==> src/rtl/caliptra_fpga_sync_pkg.sv <==
// Shared types for the FPGA sync block APB sequencer.
// Holds the FSM state encoding and the queued command bundle.
package caliptra_fpga_sync_pkg;

    localparam int APB_ADDR_W = 32;
    localparam int APB_DATA_W = 32;
    localparam int APB_USER_W = 32;

    typedef enum logic [1:0] {
        IDLE   = 2'd0,
        SETUP  = 2'd1,
        ACCESS = 2'd2
    } apb_seq_state_e;

    typedef struct packed {
        logic                  write;
        logic [APB_ADDR_W-1:0] addr;
        logic [APB_DATA_W-1:0] wdata;
        logic [2:0]            pprot;
        logic [APB_USER_W-1:0] pauser;
    } apb_cmd_t;

endpackage

==> src/rtl/caliptra_fpga_cmd_fifo.sv <==
// Small synchronous command FIFO feeding the APB sequencer.
// Pointers wrap naturally; the count is one bit wider to tell full from empty.
module caliptra_fpga_cmd_fifo
    import caliptra_fpga_sync_pkg::*;
#(
    parameter int DEPTH = 4
) (
    input  logic     aclk_gated,
    input  logic     rstn,
    input  logic     push,
    input  apb_cmd_t push_data,
    input  logic     pop,
    output logic     full,
    output logic     empty,
    output apb_cmd_t head
);

    localparam int PW = $clog2(DEPTH);

    apb_cmd_t      mem [DEPTH];
    logic [PW-1:0] wr_ptr;
    logic [PW-1:0] rd_ptr;
    logic [PW:0]   count;
    logic          do_push;
    logic          do_pop;

    assign full    = (count == (PW+1)'(DEPTH));
    assign empty   = (count == '0);
    assign do_push = push && !full;
    assign do_pop  = pop && !empty;
    assign head    = mem[rd_ptr];

    // Pointer and occupancy bookkeeping; push+pop together leaves count alone.
    always_ff @(posedge aclk_gated or negedge rstn) begin
        if (!rstn) begin
            wr_ptr <= '0;
            rd_ptr <= '0;
            count  <= '0;
        end else begin
            if (do_push) wr_ptr <= wr_ptr + PW'(1);
            if (do_pop)  rd_ptr <= rd_ptr + PW'(1);
            if (do_push && !do_pop)      count <= count + (PW+1)'(1);
            else if (!do_push && do_pop) count <= count - (PW+1)'(1);
        end
    end

    // Storage array; contents are only observed while the entry is valid.
    always_ff @(posedge aclk_gated) begin
        if (do_push) mem[wr_ptr] <= push_data;
    end

endmodule

==> src/rtl/caliptra_fpga_apb_sequencer.sv <==
// APB master that drains queued host commands into caliptra_top's APB port.
// One response per transfer; a stuck slave is abandoned after a cycle budget.
module caliptra_fpga_apb_sequencer
    import caliptra_fpga_sync_pkg::*;
#(
    parameter int ADDR_W         = APB_ADDR_W,
    parameter int DATA_W         = APB_DATA_W,
    parameter int USER_W         = APB_USER_W,
    parameter int CMD_DEPTH      = 4,
    parameter int TIMEOUT_CYCLES = 1024
) (
    input  logic              aclk_gated,
    input  logic              rstn,
    input  logic              cmd_valid,
    output logic              cmd_ready,
    input  logic              cmd_write,
    input  logic [ADDR_W-1:0] cmd_addr,
    input  logic [DATA_W-1:0] cmd_wdata,
    input  logic [2:0]        cmd_pprot,
    input  logic [USER_W-1:0] cmd_pauser,
    output logic              resp_valid,
    input  logic              resp_ready,
    output logic [DATA_W-1:0] resp_rdata,
    output logic              resp_slverr,
    output logic              resp_timeout,
    output logic              psel,
    output logic              penable,
    output logic              pwrite,
    output logic [ADDR_W-1:0] paddr,
    output logic [DATA_W-1:0] pwdata,
    output logic [2:0]        pprot,
    output logic [USER_W-1:0] pauser,
    input  logic [DATA_W-1:0] prdata,
    input  logic              pready,
    input  logic              pslverr,
    output logic              busy,
    output logic [15:0]       txn_count
);

    localparam int TW = (TIMEOUT_CYCLES > 2) ? $clog2(TIMEOUT_CYCLES) : 1;
    localparam logic [TW-1:0] TMAX =
        TW'((TIMEOUT_CYCLES == 0) ? 0 : TIMEOUT_CYCLES - 1);
    localparam logic TMO_EN = (TIMEOUT_CYCLES != 0);

    apb_seq_state_e state;
    apb_cmd_t       push_cmd;
    apb_cmd_t       head;
    logic           full;
    logic           empty;
    logic [TW-1:0]  tmo_cnt;
    logic           slot_free;
    logic           tmo_hit;
    logic           done;

    assign push_cmd = '{
        write:  cmd_write,
        addr:   cmd_addr,
        wdata:  cmd_wdata,
        pprot:  cmd_pprot,
        pauser: cmd_pauser
    };

    assign cmd_ready = !full;
    assign slot_free = !resp_valid || resp_ready;
    assign tmo_hit   = TMO_EN && !pready && (tmo_cnt == TMAX);
    assign done      = (state == ACCESS) && (pready || tmo_hit);
    assign busy      = (state != IDLE) || !empty;

    caliptra_fpga_cmd_fifo #(
        .DEPTH(CMD_DEPTH)
    ) u_fifo (
        .aclk_gated(aclk_gated),
        .rstn      (rstn),
        .push      (cmd_valid),
        .push_data (push_cmd),
        .pop       (done),
        .full      (full),
        .empty     (empty),
        .head      (head)
    );

    // APB phase sequencing plus the single-entry response slot.
    always_ff @(posedge aclk_gated or negedge rstn) begin
        if (!rstn) begin
            state        <= IDLE;
            psel         <= 1'b0;
            penable      <= 1'b0;
            pwrite       <= 1'b0;
            paddr        <= '0;
            pwdata       <= '0;
            pprot        <= '0;
            pauser       <= '0;
            tmo_cnt      <= '0;
            txn_count    <= '0;
            resp_valid   <= 1'b0;
            resp_rdata   <= '0;
            resp_slverr  <= 1'b0;
            resp_timeout <= 1'b0;
        end else begin
            // A fresh completion outranks a same-edge ack of the old one.
            if (done) begin
                resp_valid   <= 1'b1;
                resp_rdata   <= (pready && !pwrite) ? prdata : '0;
                resp_slverr  <= pready && pslverr;
                resp_timeout <= !pready;
            end else if (resp_valid && resp_ready) begin
                resp_valid <= 1'b0;
            end

            unique case (state)
                IDLE: begin
                    if (!empty && slot_free) begin
                        state   <= SETUP;
                        psel    <= 1'b1;
                        penable <= 1'b0;
                        pwrite  <= head.write;
                        paddr   <= head.addr;
                        pwdata  <= head.wdata;
                        pprot   <= head.pprot;
                        pauser  <= head.pauser;
                    end
                end
                SETUP: begin
                    state   <= ACCESS;
                    penable <= 1'b1;
                end
                ACCESS: begin
                    if (done) begin
                        state     <= IDLE;
                        psel      <= 1'b0;
                        penable   <= 1'b0;
                        tmo_cnt   <= '0;
                        txn_count <= txn_count + 16'd1;
                    end else begin
                        tmo_cnt <= tmo_cnt + TW'(1);
                    end
                end
                default: begin
                    state   <= IDLE;
                    psel    <= 1'b0;
                    penable <= 1'b0;
                end
            endcase
        end
    end

endmodule

==> config.mk <==
export PLATFORM = ihp-sg13g2
export DESIGN_NAME = caliptra_fpga_apb_sequencer
export DESIGN_NICKNAME = d
export VERILOG_FILES = /design/src/rtl/caliptra_fpga_sync_pkg.sv /design/src/rtl/caliptra_fpga_cmd_fifo.sv /design/src/rtl/caliptra_fpga_apb_sequencer.sv
export SDC_FILE = /design/constraint.sdc
export NUM_CORES = 1
export LEC_CHECK = 0
export BUFFER_PORTS_ARGS = -buffer_cell sg13g2_buf_2
export CELL_PAD_IN_SITES_DETAIL_PLACEMENT = 0
export CELL_PAD_IN_SITES_GLOBAL_PLACEMENT = 1
export CORE_MARGIN = 20
export CORE_UTILIZATION = 45
export DETAILED_ROUTE_END_ITERATION = 7
export PLACE_DENSITY = 0.8
export SETUP_SLACK_MARGIN = 0.1
export SKIP_LAST_GASP = 1
export SYNTH_ARGS = -nofsm -noshare
export SYNTH_HDL_FRONTEND = slang
export SYNTH_SLANG_ARGS = --single-unit
==> constraint.sdc <==
create_clock -name aclk_gated -period 1.35 [get_ports aclk_gated]
set_clock_uncertainty 0.15 [all_clocks]
set_input_delay 0.27 -clock aclk_gated [delete_from_list [all_inputs] [get_ports aclk_gated]]
set_output_delay 0.27 -clock aclk_gated [all_outputs]
set_load 0.01 [all_outputs]
* Yosys cells after proc, flatten, opt, wreduce, memory -nomap -nowiden
Memory sizes are Yosys's and may differ from the RTL's. A register that Yosys moved wholly into a read port is not among the register bits. Index checks and enable logic that the tools add are counted.
Storage, ports and cells: register bits 72, bits in writable memories 400, input port bits 138, logic and storage cells 72, memories 1
Memories:
- u_fifo.mem | words 4, width 100, rd ports 1, clocked after memory_dff 1, wr ports 1, RTL line caliptra_fpga_cmd_fifo.sv:20 | apb_cmd_t mem [DEPTH];
Operators by class: add/subtract/negate cells 6, equality and inequality tests 6, muxes and demuxes 16, bitwise operators 1, reductions and logical operators 30
Operators with widths (count):
- 32-bit two-way mux | 1
- 16-bit by 1-bit adder with 16-bit output, second input constant | 1
- 10-bit by 1-bit adder with 10-bit output, second input constant | 1
- 10-bit equality test, second input constant | 1
- 1-bit logical AND | 10
- 10-bit two-way mux | 1
- 1-bit logical NOT | 8
- 1-bit two-way mux | 7
- 3-bit two-way mux | 2
- 1-bit case mux with 3 select lines | 2
- 2-bit case mux with 3 select lines | 1
- 2-bit AND reduction | 3
- 2-bit nonzero test | 3
- 2-bit by 1-bit adder with 2-bit output, second input constant | 2
- 2-bit two-way mux | 2
- 3-bit by 1-bit adder with 3-bit output, second input constant | 1
- 3-bit equality test, second input constant | 1
- 3-bit logical NOT | 1
- 1-bit logical OR | 3
- 3-bit AND reduction | 1
- 3-bit by 1-bit subtractor with 3-bit output, second input constant | 1
- 2-bit by 1-bit equality test with 1-bit output, second input constant | 1
- 2-bit equality test, second input constant | 1
- 2-bit logical NOT | 1
- 3 further kinds | 3

* Depth between registers and ports, before layout
Gate-level depths: netlist (run 1).
depth in word-level cells 8, depth in mapped cells 10

* By module
Synthesis (run 1) repeated with hierarchy kept, for this count alone.
Second synthesis, totals: cells, all modules 1504, area total of the unflattened synthesis 44920.9 µm²
By module, submodules not included:
- caliptra_fpga_cmd_fifo | times used 1, cells each 1019, area each 32962.2 µm², sequential area each 19938.4 µm²
- caliptra_fpga_apb_sequencer | times used 1, cells each 485, area each 11958.7 µm², sequential area each 8034.2 µm²

* Least setup slack after synthesis (run 1)
No wires, ideal clock.
kind reg2reg, from register state[0], to register txn_count[3], library setup time 0.124 ns, arrival 1.163 ns, data required time 1.076 ns, path slack -0.087 ns, cell stages (with the launch flop) 10, path buffers 4, period minus slack after synthesis 1.437 ns, path through dfrbpq_1 buf_16 nand2b_2 buf_8 or4_1 o21ai_1 buf_2 buf_8 nand4_1 xnor2_1
On the way: cells in the longest elaborated chain, start to end 3
Ends and longest elaborated chain:
- start: declaration | RTL line caliptra_fpga_apb_sequencer.sv:45 | apb_seq_state_e state;
- start signal: assignment | RTL line caliptra_fpga_apb_sequencer.sv:85 | state <= IDLE;
- start signal: assignment | RTL line caliptra_fpga_apb_sequencer.sv:113 | state <= SETUP;
- start signal: assignment | RTL line caliptra_fpga_apb_sequencer.sv:124 | state <= ACCESS;
- 2-bit equality test (*) | RTL line caliptra_fpga_apb_sequencer.sv:66, caliptra_fpga_apb_sequencer.sv:110
- 1-bit logical AND | RTL line caliptra_fpga_apb_sequencer.sv:66 | assign done = (state == ACCESS) && (pready || tmo_hit);
- 2-bit AND reduction (no line) (*)
- end signal: assignment | RTL line caliptra_fpga_apb_sequencer.sv:133 | txn_count <= txn_count + 16'd1;
- end: declaration | RTL line caliptra_fpga_apb_sequencer.sv:37 | output logic [15:0] txn_count
Every way passes the cells marked *; elsewhere a longest branch is shown, timed or not. A chain may end at the register's enable or synchronous reset.

* Final worst setup path (run 1)
from register tmo_cnt[6], to register txn_count[10]
On the way: cells in the longest elaborated chain, start to end 5
Ends and longest elaborated chain:
- start: declaration | RTL line caliptra_fpga_apb_sequencer.sv:50 | logic [TW-1:0] tmo_cnt;
- start signal: assignment | RTL line caliptra_fpga_apb_sequencer.sv:135 | tmo_cnt <= tmo_cnt + TW'(1);
- 10-bit equality test | RTL line caliptra_fpga_apb_sequencer.sv:65 | assign tmo_hit = TMO_EN && !pready && (tmo_cnt == TMAX);
- 1-bit logical AND | RTL line caliptra_fpga_apb_sequencer.sv:65
- 1-bit logical OR | RTL line caliptra_fpga_apb_sequencer.sv:66
- 1-bit logical AND | RTL line caliptra_fpga_apb_sequencer.sv:66
- 2-bit AND reduction (no line)
Every way passes these cells.

==> metrics.csv, run 1 <==
metric,value,unit
status,"finished, violations left",
failing checks,"max-fanout violations, negative setup slack",
Mapped Cells,1550,
Tapcells,0,
CTS max path bufs,3,
Max IR drop VDD,22.68,mV
P_sw,16.65,mW
xor/xnor share of the synthesized area,0.8996,%
Setup Crit Path Kind,reg -> reg,
Yosys top cell by area,dfrbpq_1,
fin. max-slew vios,0,
Vias per Instance,5.642,
Hold Fails Final Rpt,0,
# port buffers,292,
Worst-Skew Late Latency,0.33,ns
post-synthesis simple-gate area fraction,2.759,%
Mapped Area,45180,um^2
fin crit period,1.461,ns
Avg Synthesized Cell Area,29.15,um^2
initial antenna violation count,0,
internal cell power,62.21,mW
CP Capture Type,register,
Commonest cells post-synth,"571 x dfrbpq_1, 502 x mux2_1, 100 x mux4_1, 47 x inv_1, 44 x nand3_1",
Min-Delay Path Class,in -> reg,
H-tree depth,4,
clock share of power,19.9,%
yosys warns,1,
area grow syn2layout,41.55,%
Clock Tree Root,buf_16,
Final nets,2838,
number of max-cap violations,0,
routability cong.,0.5722,
top-count cell post-synth,dfrbpq_1,
clock sinks,571,
final-report setup violation count,334,
DR DRC count,0,
crit share post-route,108.2,%
dpl ws,-0.2858,ns
Synth area leaders,"dfrbpq_1 62%, mux2_1 20%, mux4_1 8.4%",
Detailed Route Iter0 Violations,444,
Critical Path RT,1.40,ns
number of global-route vias before repair,17090,
CTS tree,built,
standard-cell rows,83,
Main synth FF type,dfrbpq_1,
combinational share of power,32.5,%
grt total ovfl,0,
dpl hpwl,64060,um
global-route wire length before repair,130600,um
setup TNS,-11.08,ns
Routed WL,89160,um
Post-Layout Cell Count,2707,
Worst-Margin Slew,0.2509,ns
main combinational cell family by area after synthesis,multiplexers,
Die Y,356.9,um
via count,15270,
drt pass-1 iters,4,
placed cells,2380,
pin count of the biggest net entering global routing,17,
Hold Slack,0.08252,ns
die area,127300,um^2
r2r startpoint,tmo_cnt[6]$_DFFE_PN0P_,
Max Clk Rate,684.4,MHz
Leakage,2909,nW
GRT Total Usage,8.857,%
crit path from,tmo_cnt[6]$_DFFE_PN0P_,
max-fanout violation count,1,
Slew headroom,89.99,%
"flops & latches, synth",571,
ant diodes,0,
PD cells,1233,nW/um^2
Synth top area share,61.92,%
RSZ-0062 raised after global routing,yes,
critical path peak fanout,5,
layout cell share with drive strength beyond 1,25.05,%
TritonCTS buffer count,89,
Startpoint Class,register,
Cell variety after synth,35,
final worst slack,-0.1111,ns
mux share of post-synthesis cell area,28.60,%
Hold Path Origin,pready,
clock transition at the registers of the reported paths,0.02,ns
sequential share of power,47.5,%
Final ANT Viol Nets,0,
post-synthesis sequential area ratio,61.92,%
Compound-Gate Fraction of Synth Area,1.136,%
chip width,356.9,um
wire per inst,32.94,um
Core ar.,99240,um^2
Starting Density,45.52,%
io pins,293,
WP data arrival,1.52,ns
net switching fraction of the power,21.11,%
-- critical path, cell delays in order (launching register included) --
cell      delay, ns
dfrbpq_1       0.18
nand3_1        0.14
buf_2          0.12
nor4_2         0.17
a22oi_1        0.11
buf_4          0.13
buf_8          0.09
nor4_2         0.10
xor2_1         0.13
-- logic make-up (layout without fill, tap and decap cells) --
family,Yosys count,in the layout
flip-flops,571,571
buffers and inverters,174,932
AND/OR/NAND/NOR,121,121
XOR/XNOR,28,28
other,1,400
multiplexers,602,602
AO/OA/AOI/OAI,53,53
-- what timing repair did --
item,CTS,global route
gates resized for setup,133,167
hold buffers,134,0
hold endpoints to repair,430,0
cloned,0,0
setup buffers,42,53
endpoints found under the setup margin,568,570
pin swaps,22,41
-- flip-flops by register name (all words and copies together), names as in the netlist, 2 cells and up --
name           count
resp_rdata        32
pwdata            32
u_fifo.rd_ptr      2
tmo_cnt           10
u_fifo.mem       400
txn_count         16
u_fifo.count       3
pprot              3
pauser            32
u_fifo.wr_ptr      2
paddr             32
-- layout by cell type, fill, tap and decap left out, drive strengths merged --
cell	n
nand2b	6
nor2	16
nand3	44
inv	47
nand4	8
xnor2	13
a21o	2
a21oi	3
xor2	15
dlygate4sd3	134
tiehi	400
nor2b	3
a221oi	4
o21ai	42
or2	2
nand2	14
nor3	9
nor4	12
mux4	100
a22oi	2
nand3b	1
and4	1
mux2	502
and2	4
dfrbpq	571
or4	1
buf	751
-- final timing paths --
path                                              to  slack, ns  depth (start not counted)
setup / recovery           txn_count[10]$_DFFE_PN0P_      -0.11                          8
hold / removal                tmo_cnt[9]$_DFFE_PN0P_       0.08                          4
setup reg to reg           txn_count[10]$_DFFE_PN0P_      -0.11                          8
hold reg to reg            txn_count[15]$_DFFE_PN0P_       0.12                          1
max in group asynchronous     tmo_cnt[7]$_DFFE_PN0P_       0.59                          4
min in group asynchronous     pauser[20]$_DFFE_PN0P_       0.14                          3
-- power groups by stage --
stage          Clock [mW]  Combinational (mW)  Sequential [mW]
2_1_floorplan           0                14.5             36.9
3_3_place_gp            0                20.8             37.3
3_5_place_dp            0                21.1             37.6
4_1_cts              15.8                23.9             37.5
5_1_grt              16.4                27.2             38.1
6_report             15.7                25.7             37.5
-- per-stage QoR --
step | area [um^2] | utilization [%] | power [mW]
finish | 63950 | 64.44 | 78.87
global route | 63950 | 64.44 | 81.76
CTS | 61770 | 62.25 | 77.22
detailed placement | 52880 | 53.29 | 58.70
global placement | 52880 | 53.29 | 58.12
floorplan | 48450 | - | 51.41
-- layer usage --
layer   global-route usage, %  wire [um]  part of all wire, %  up-vias
Metal3                  16.03      44180                   50      110
Metal2                  19.68      44320                   50     7049
Metal1                      -          -                    -     8113
Metal5                      0          0                    0        -
Metal4                0.02001        652                 0.73        0
-- area by class of cell --
class	instances	area, um^2
fill	4143	35300
sequential	571	27980
multi-input combinational	804	15170
timing repair buffer	787	13180
clock buffer	98	4445
tie	400	2903
inverter	47	266.7
(Power assumes the default switching activity.)
==> run 2: changes to the inputs <==
clock period = 1.3 ns   (was 1.35 ns; I/O delays follow)
==> metrics.csv, run 2 (same netlist as run 1, synthesis figures left out) <==
metric,value,unit,change
clock sinks,571,,unchanged
initial antenna violation count,0,,unchanged
net switching fraction of the power,21.23,%,+0.12 points
Biggest register,u_fifo.mem,,
fin util,65.65,%,+1.2 points
most frequent cells in the layout,"560 x dfrbpq_1, 502 x mux2_1, 400 x tiehi, 336 x buf_2, 225 x buf_16",,
CTS tree,built,,
H-tree depth,4,,unchanged
placed cells,2378,,-0.084%
status,"finished, violations left",,
internal cell power,65.70,mW,+5.6%
max-fanout violation count,1,,unchanged
global-route wire length before repair,135400,um,+3.7%
clock transition at the registers of the reported paths,0.03,ns,about the same
wire per inst,33.94,um,+3.0%
"commonest non-fill, non-tap cell in the layout",dfrbpq_1,,
Hold Fails Final Rpt,0,,unchanged
Post-Layout Cell Count,2723,,+0.59%
Tapcells,0,,unchanged
Clock Tree Root,buf_16,,
die area,127300,um^2,unchanged
Critical Path RT,1.35,ns,-0.05 ns
io pins,293,,unchanged
Slew headroom,90.41,%,+0.41 points
final-report setup violation count,456,,+37%
failing checks,"max-fanout violations, negative setup slack",,
dpl hpwl,63870,um,-0.29%
ant diodes,0,,unchanged
Starting Density,45.52,%,unchanged
via count,15510,,+1.5%
number of global-route vias before repair,17460,,+2.2%
Routed Metal3 length,45010,um,+1.9%
WP data arrival,1.59,ns,+0.07 ns
layout cell share with drive strength beyond 1,26.85,%,+1.8 points
area grow syn2layout,44.23,%,
fin crit period,1.542,ns,+0.08091 ns
DR DRC count,0,,unchanged
Core ar.,99240,um^2,unchanged
pin count of the biggest net entering global routing,17,,unchanged
CTS max path bufs,3,,unchanged
routability cong.,0.5670,,-0.91%
GRT Total Usage,9.226,%,+0.37 points
sequential share of power,46.7,%,-0.8 points
Vias per Instance,5.694,,+0.94%
TritonCTS buffer count,89,,unchanged
Setup Crit Path Kind,reg -> reg,,
chip width,356.9,um,unchanged
Final ANT Viol Nets,0,,unchanged
max reg flops,400,,unchanged
r2r startpoint,tmo_cnt[7]$_DFFE_PN0P_,,
number of max-cap violations,0,,unchanged
CP Capture Type,register,,
path depth of the worst reg2reg path,8,,unchanged
P_sw,17.71,mW,+6.3%
# port buffers,292,,unchanged
Worst-Skew Late Latency,0.34,ns,about the same
Metal4 Wirelength,778,um,+19%
Max IR drop VDD,26.81,mV,+18%
clock share of power,19.6,%,-0.3 points
Die Y,356.9,um,unchanged
critical path peak fanout,8,,+3
Reg2Reg Setup Slack,-0.24,ns,-0.13 ns
Leakage,2874,nW,-1.2%
crit path from,tmo_cnt[7]$_DFFE_PN0P_,,
combinational share of power,33.7,%,+1.2 points
drt pass-1 iters,4,,unchanged
Routed WL,92420,um,+3.7%
Startpoint Class,register,,
Worst-Margin Slew,0.2405,ns,-0.01036 ns
crit share post-route,118.6,%,+10 points
standard-cell rows,83,,unchanged
wl on Metal2,46620,um,+5.2%
Final nets,2854,,+0.56%
grt total ovfl,0,,unchanged
Max Clk Rate,648.5,MHz,-5.2%
Detailed Route Iter0 Violations,603,,+36%
RSZ-0062 raised after global routing,yes,,
fin. max-slew vios,0,,unchanged
final worst slack,-0.2420,ns,-0.1309 ns
Min-Delay Path Class,in -> async,,
worst r2r dst,resp_rdata[14]$_DFFE_PN0P_,,
PD cells,1280,nW/um^2,+3.8%
-- run 2: changes by cell type in the layout (fill, tap and decap cells not counted), sizes merged --
cell,before,now
buf,751,767
-- run 2: stage by stage --
step | setup slack, ns | hold slack [ns] | power, mW | instance area [um^2] | TNS [ns]
after floorplan | -0.1041 | 0.1239 | 53.88 | 48800 | -4.315
after global placement | -0.1625 | 0.1109 | 60.86 | 53160 | -32.05
after detailed placement | -0.3830 | 0.1132 | 61.47 | 53160 | -50.67
after CTS | -0.1388 | 0.04783 | 82.06 | 63680 | -17.77
after global routing | -0.3020 | 0.03841 | 86.54 | 65160 | -61.39
final | -0.2420 | 0.1289 | 83.41 | 65160 | -35.83
-- run 2: worst max-delay path by stage --
stage	slack, ns	depth (start not counted)	endpoint
floorplan	-0.10	9	txn_count[13]$_DFFE_PN0P_
global placement	-0.16	7	pwdata[25]$_DFFE_PN0P_
detailed placement	-0.38	9	u_fifo.mem[0][21]$_DFFE_PP_
CTS	-0.14	8	txn_count[11]$_DFFE_PN0P_
global route	-0.30	8	resp_rdata[14]$_DFFE_PN0P_
finish	-0.24	8	resp_rdata[14]$_DFFE_PN0P_
-- run 2: critical path, cell delays in order, from the launching register on --
cell,delay [ns]
dfrbpq_1,0.18
nand3_1,0.12
or4_1,0.26
o21ai_1,0.17
buf_8,0.16
buf_16,0.09
buf_8,0.07
nand3_1,0.13
o21ai_1,0.08
-- run 2: power by group through the flow --
stage | Clock [mW] | Combinational, mW | Sequential [mW]
after floorplan | 0 | 15.5 | 38.3
after global placement | 0 | 22.1 | 38.7
after detailed placement | 0 | 22.4 | 39.0
after CTS | 16.4 | 26.7 | 38.9
after global routing | 17.1 | 29.8 | 39.6
final | 16.3 | 28.1 | 39.0
-- run 2: layout make-up --
| type | instances | area, um^2 |
|---|---|---|
| tie cells | 400 | 2903 |
| inverters | 47 | 266.7 |
| multi-input cells | 804 | 15160 |
| repair buffers | 803 | 14390 |
| clock buffers | 98 | 4445 |
| flip-flops and latches | 571 | 27990 |
| fillers | 4043 | 34090 |
-- run 2: repair_timing --
item	4_1_cts	5_1_grt
gates resized for setup	265	107
hold endpoints to repair	434	0
hold buffers	134	0
endpoints found under the setup margin	571	582
setup buffers	75	38
pin swaps	56	22
-- run 2: per-layer routing --
layer | up-vias | track usage (%) | share of wire, %
Metal3 | 144 | 16.59 | 49
Metal5 | - | 0 | 0
Metal4 | 0 | 0.03335 | 0.84
Metal2 | 7218 | 20.62 | 50
Metal1 | 8144 | - | -
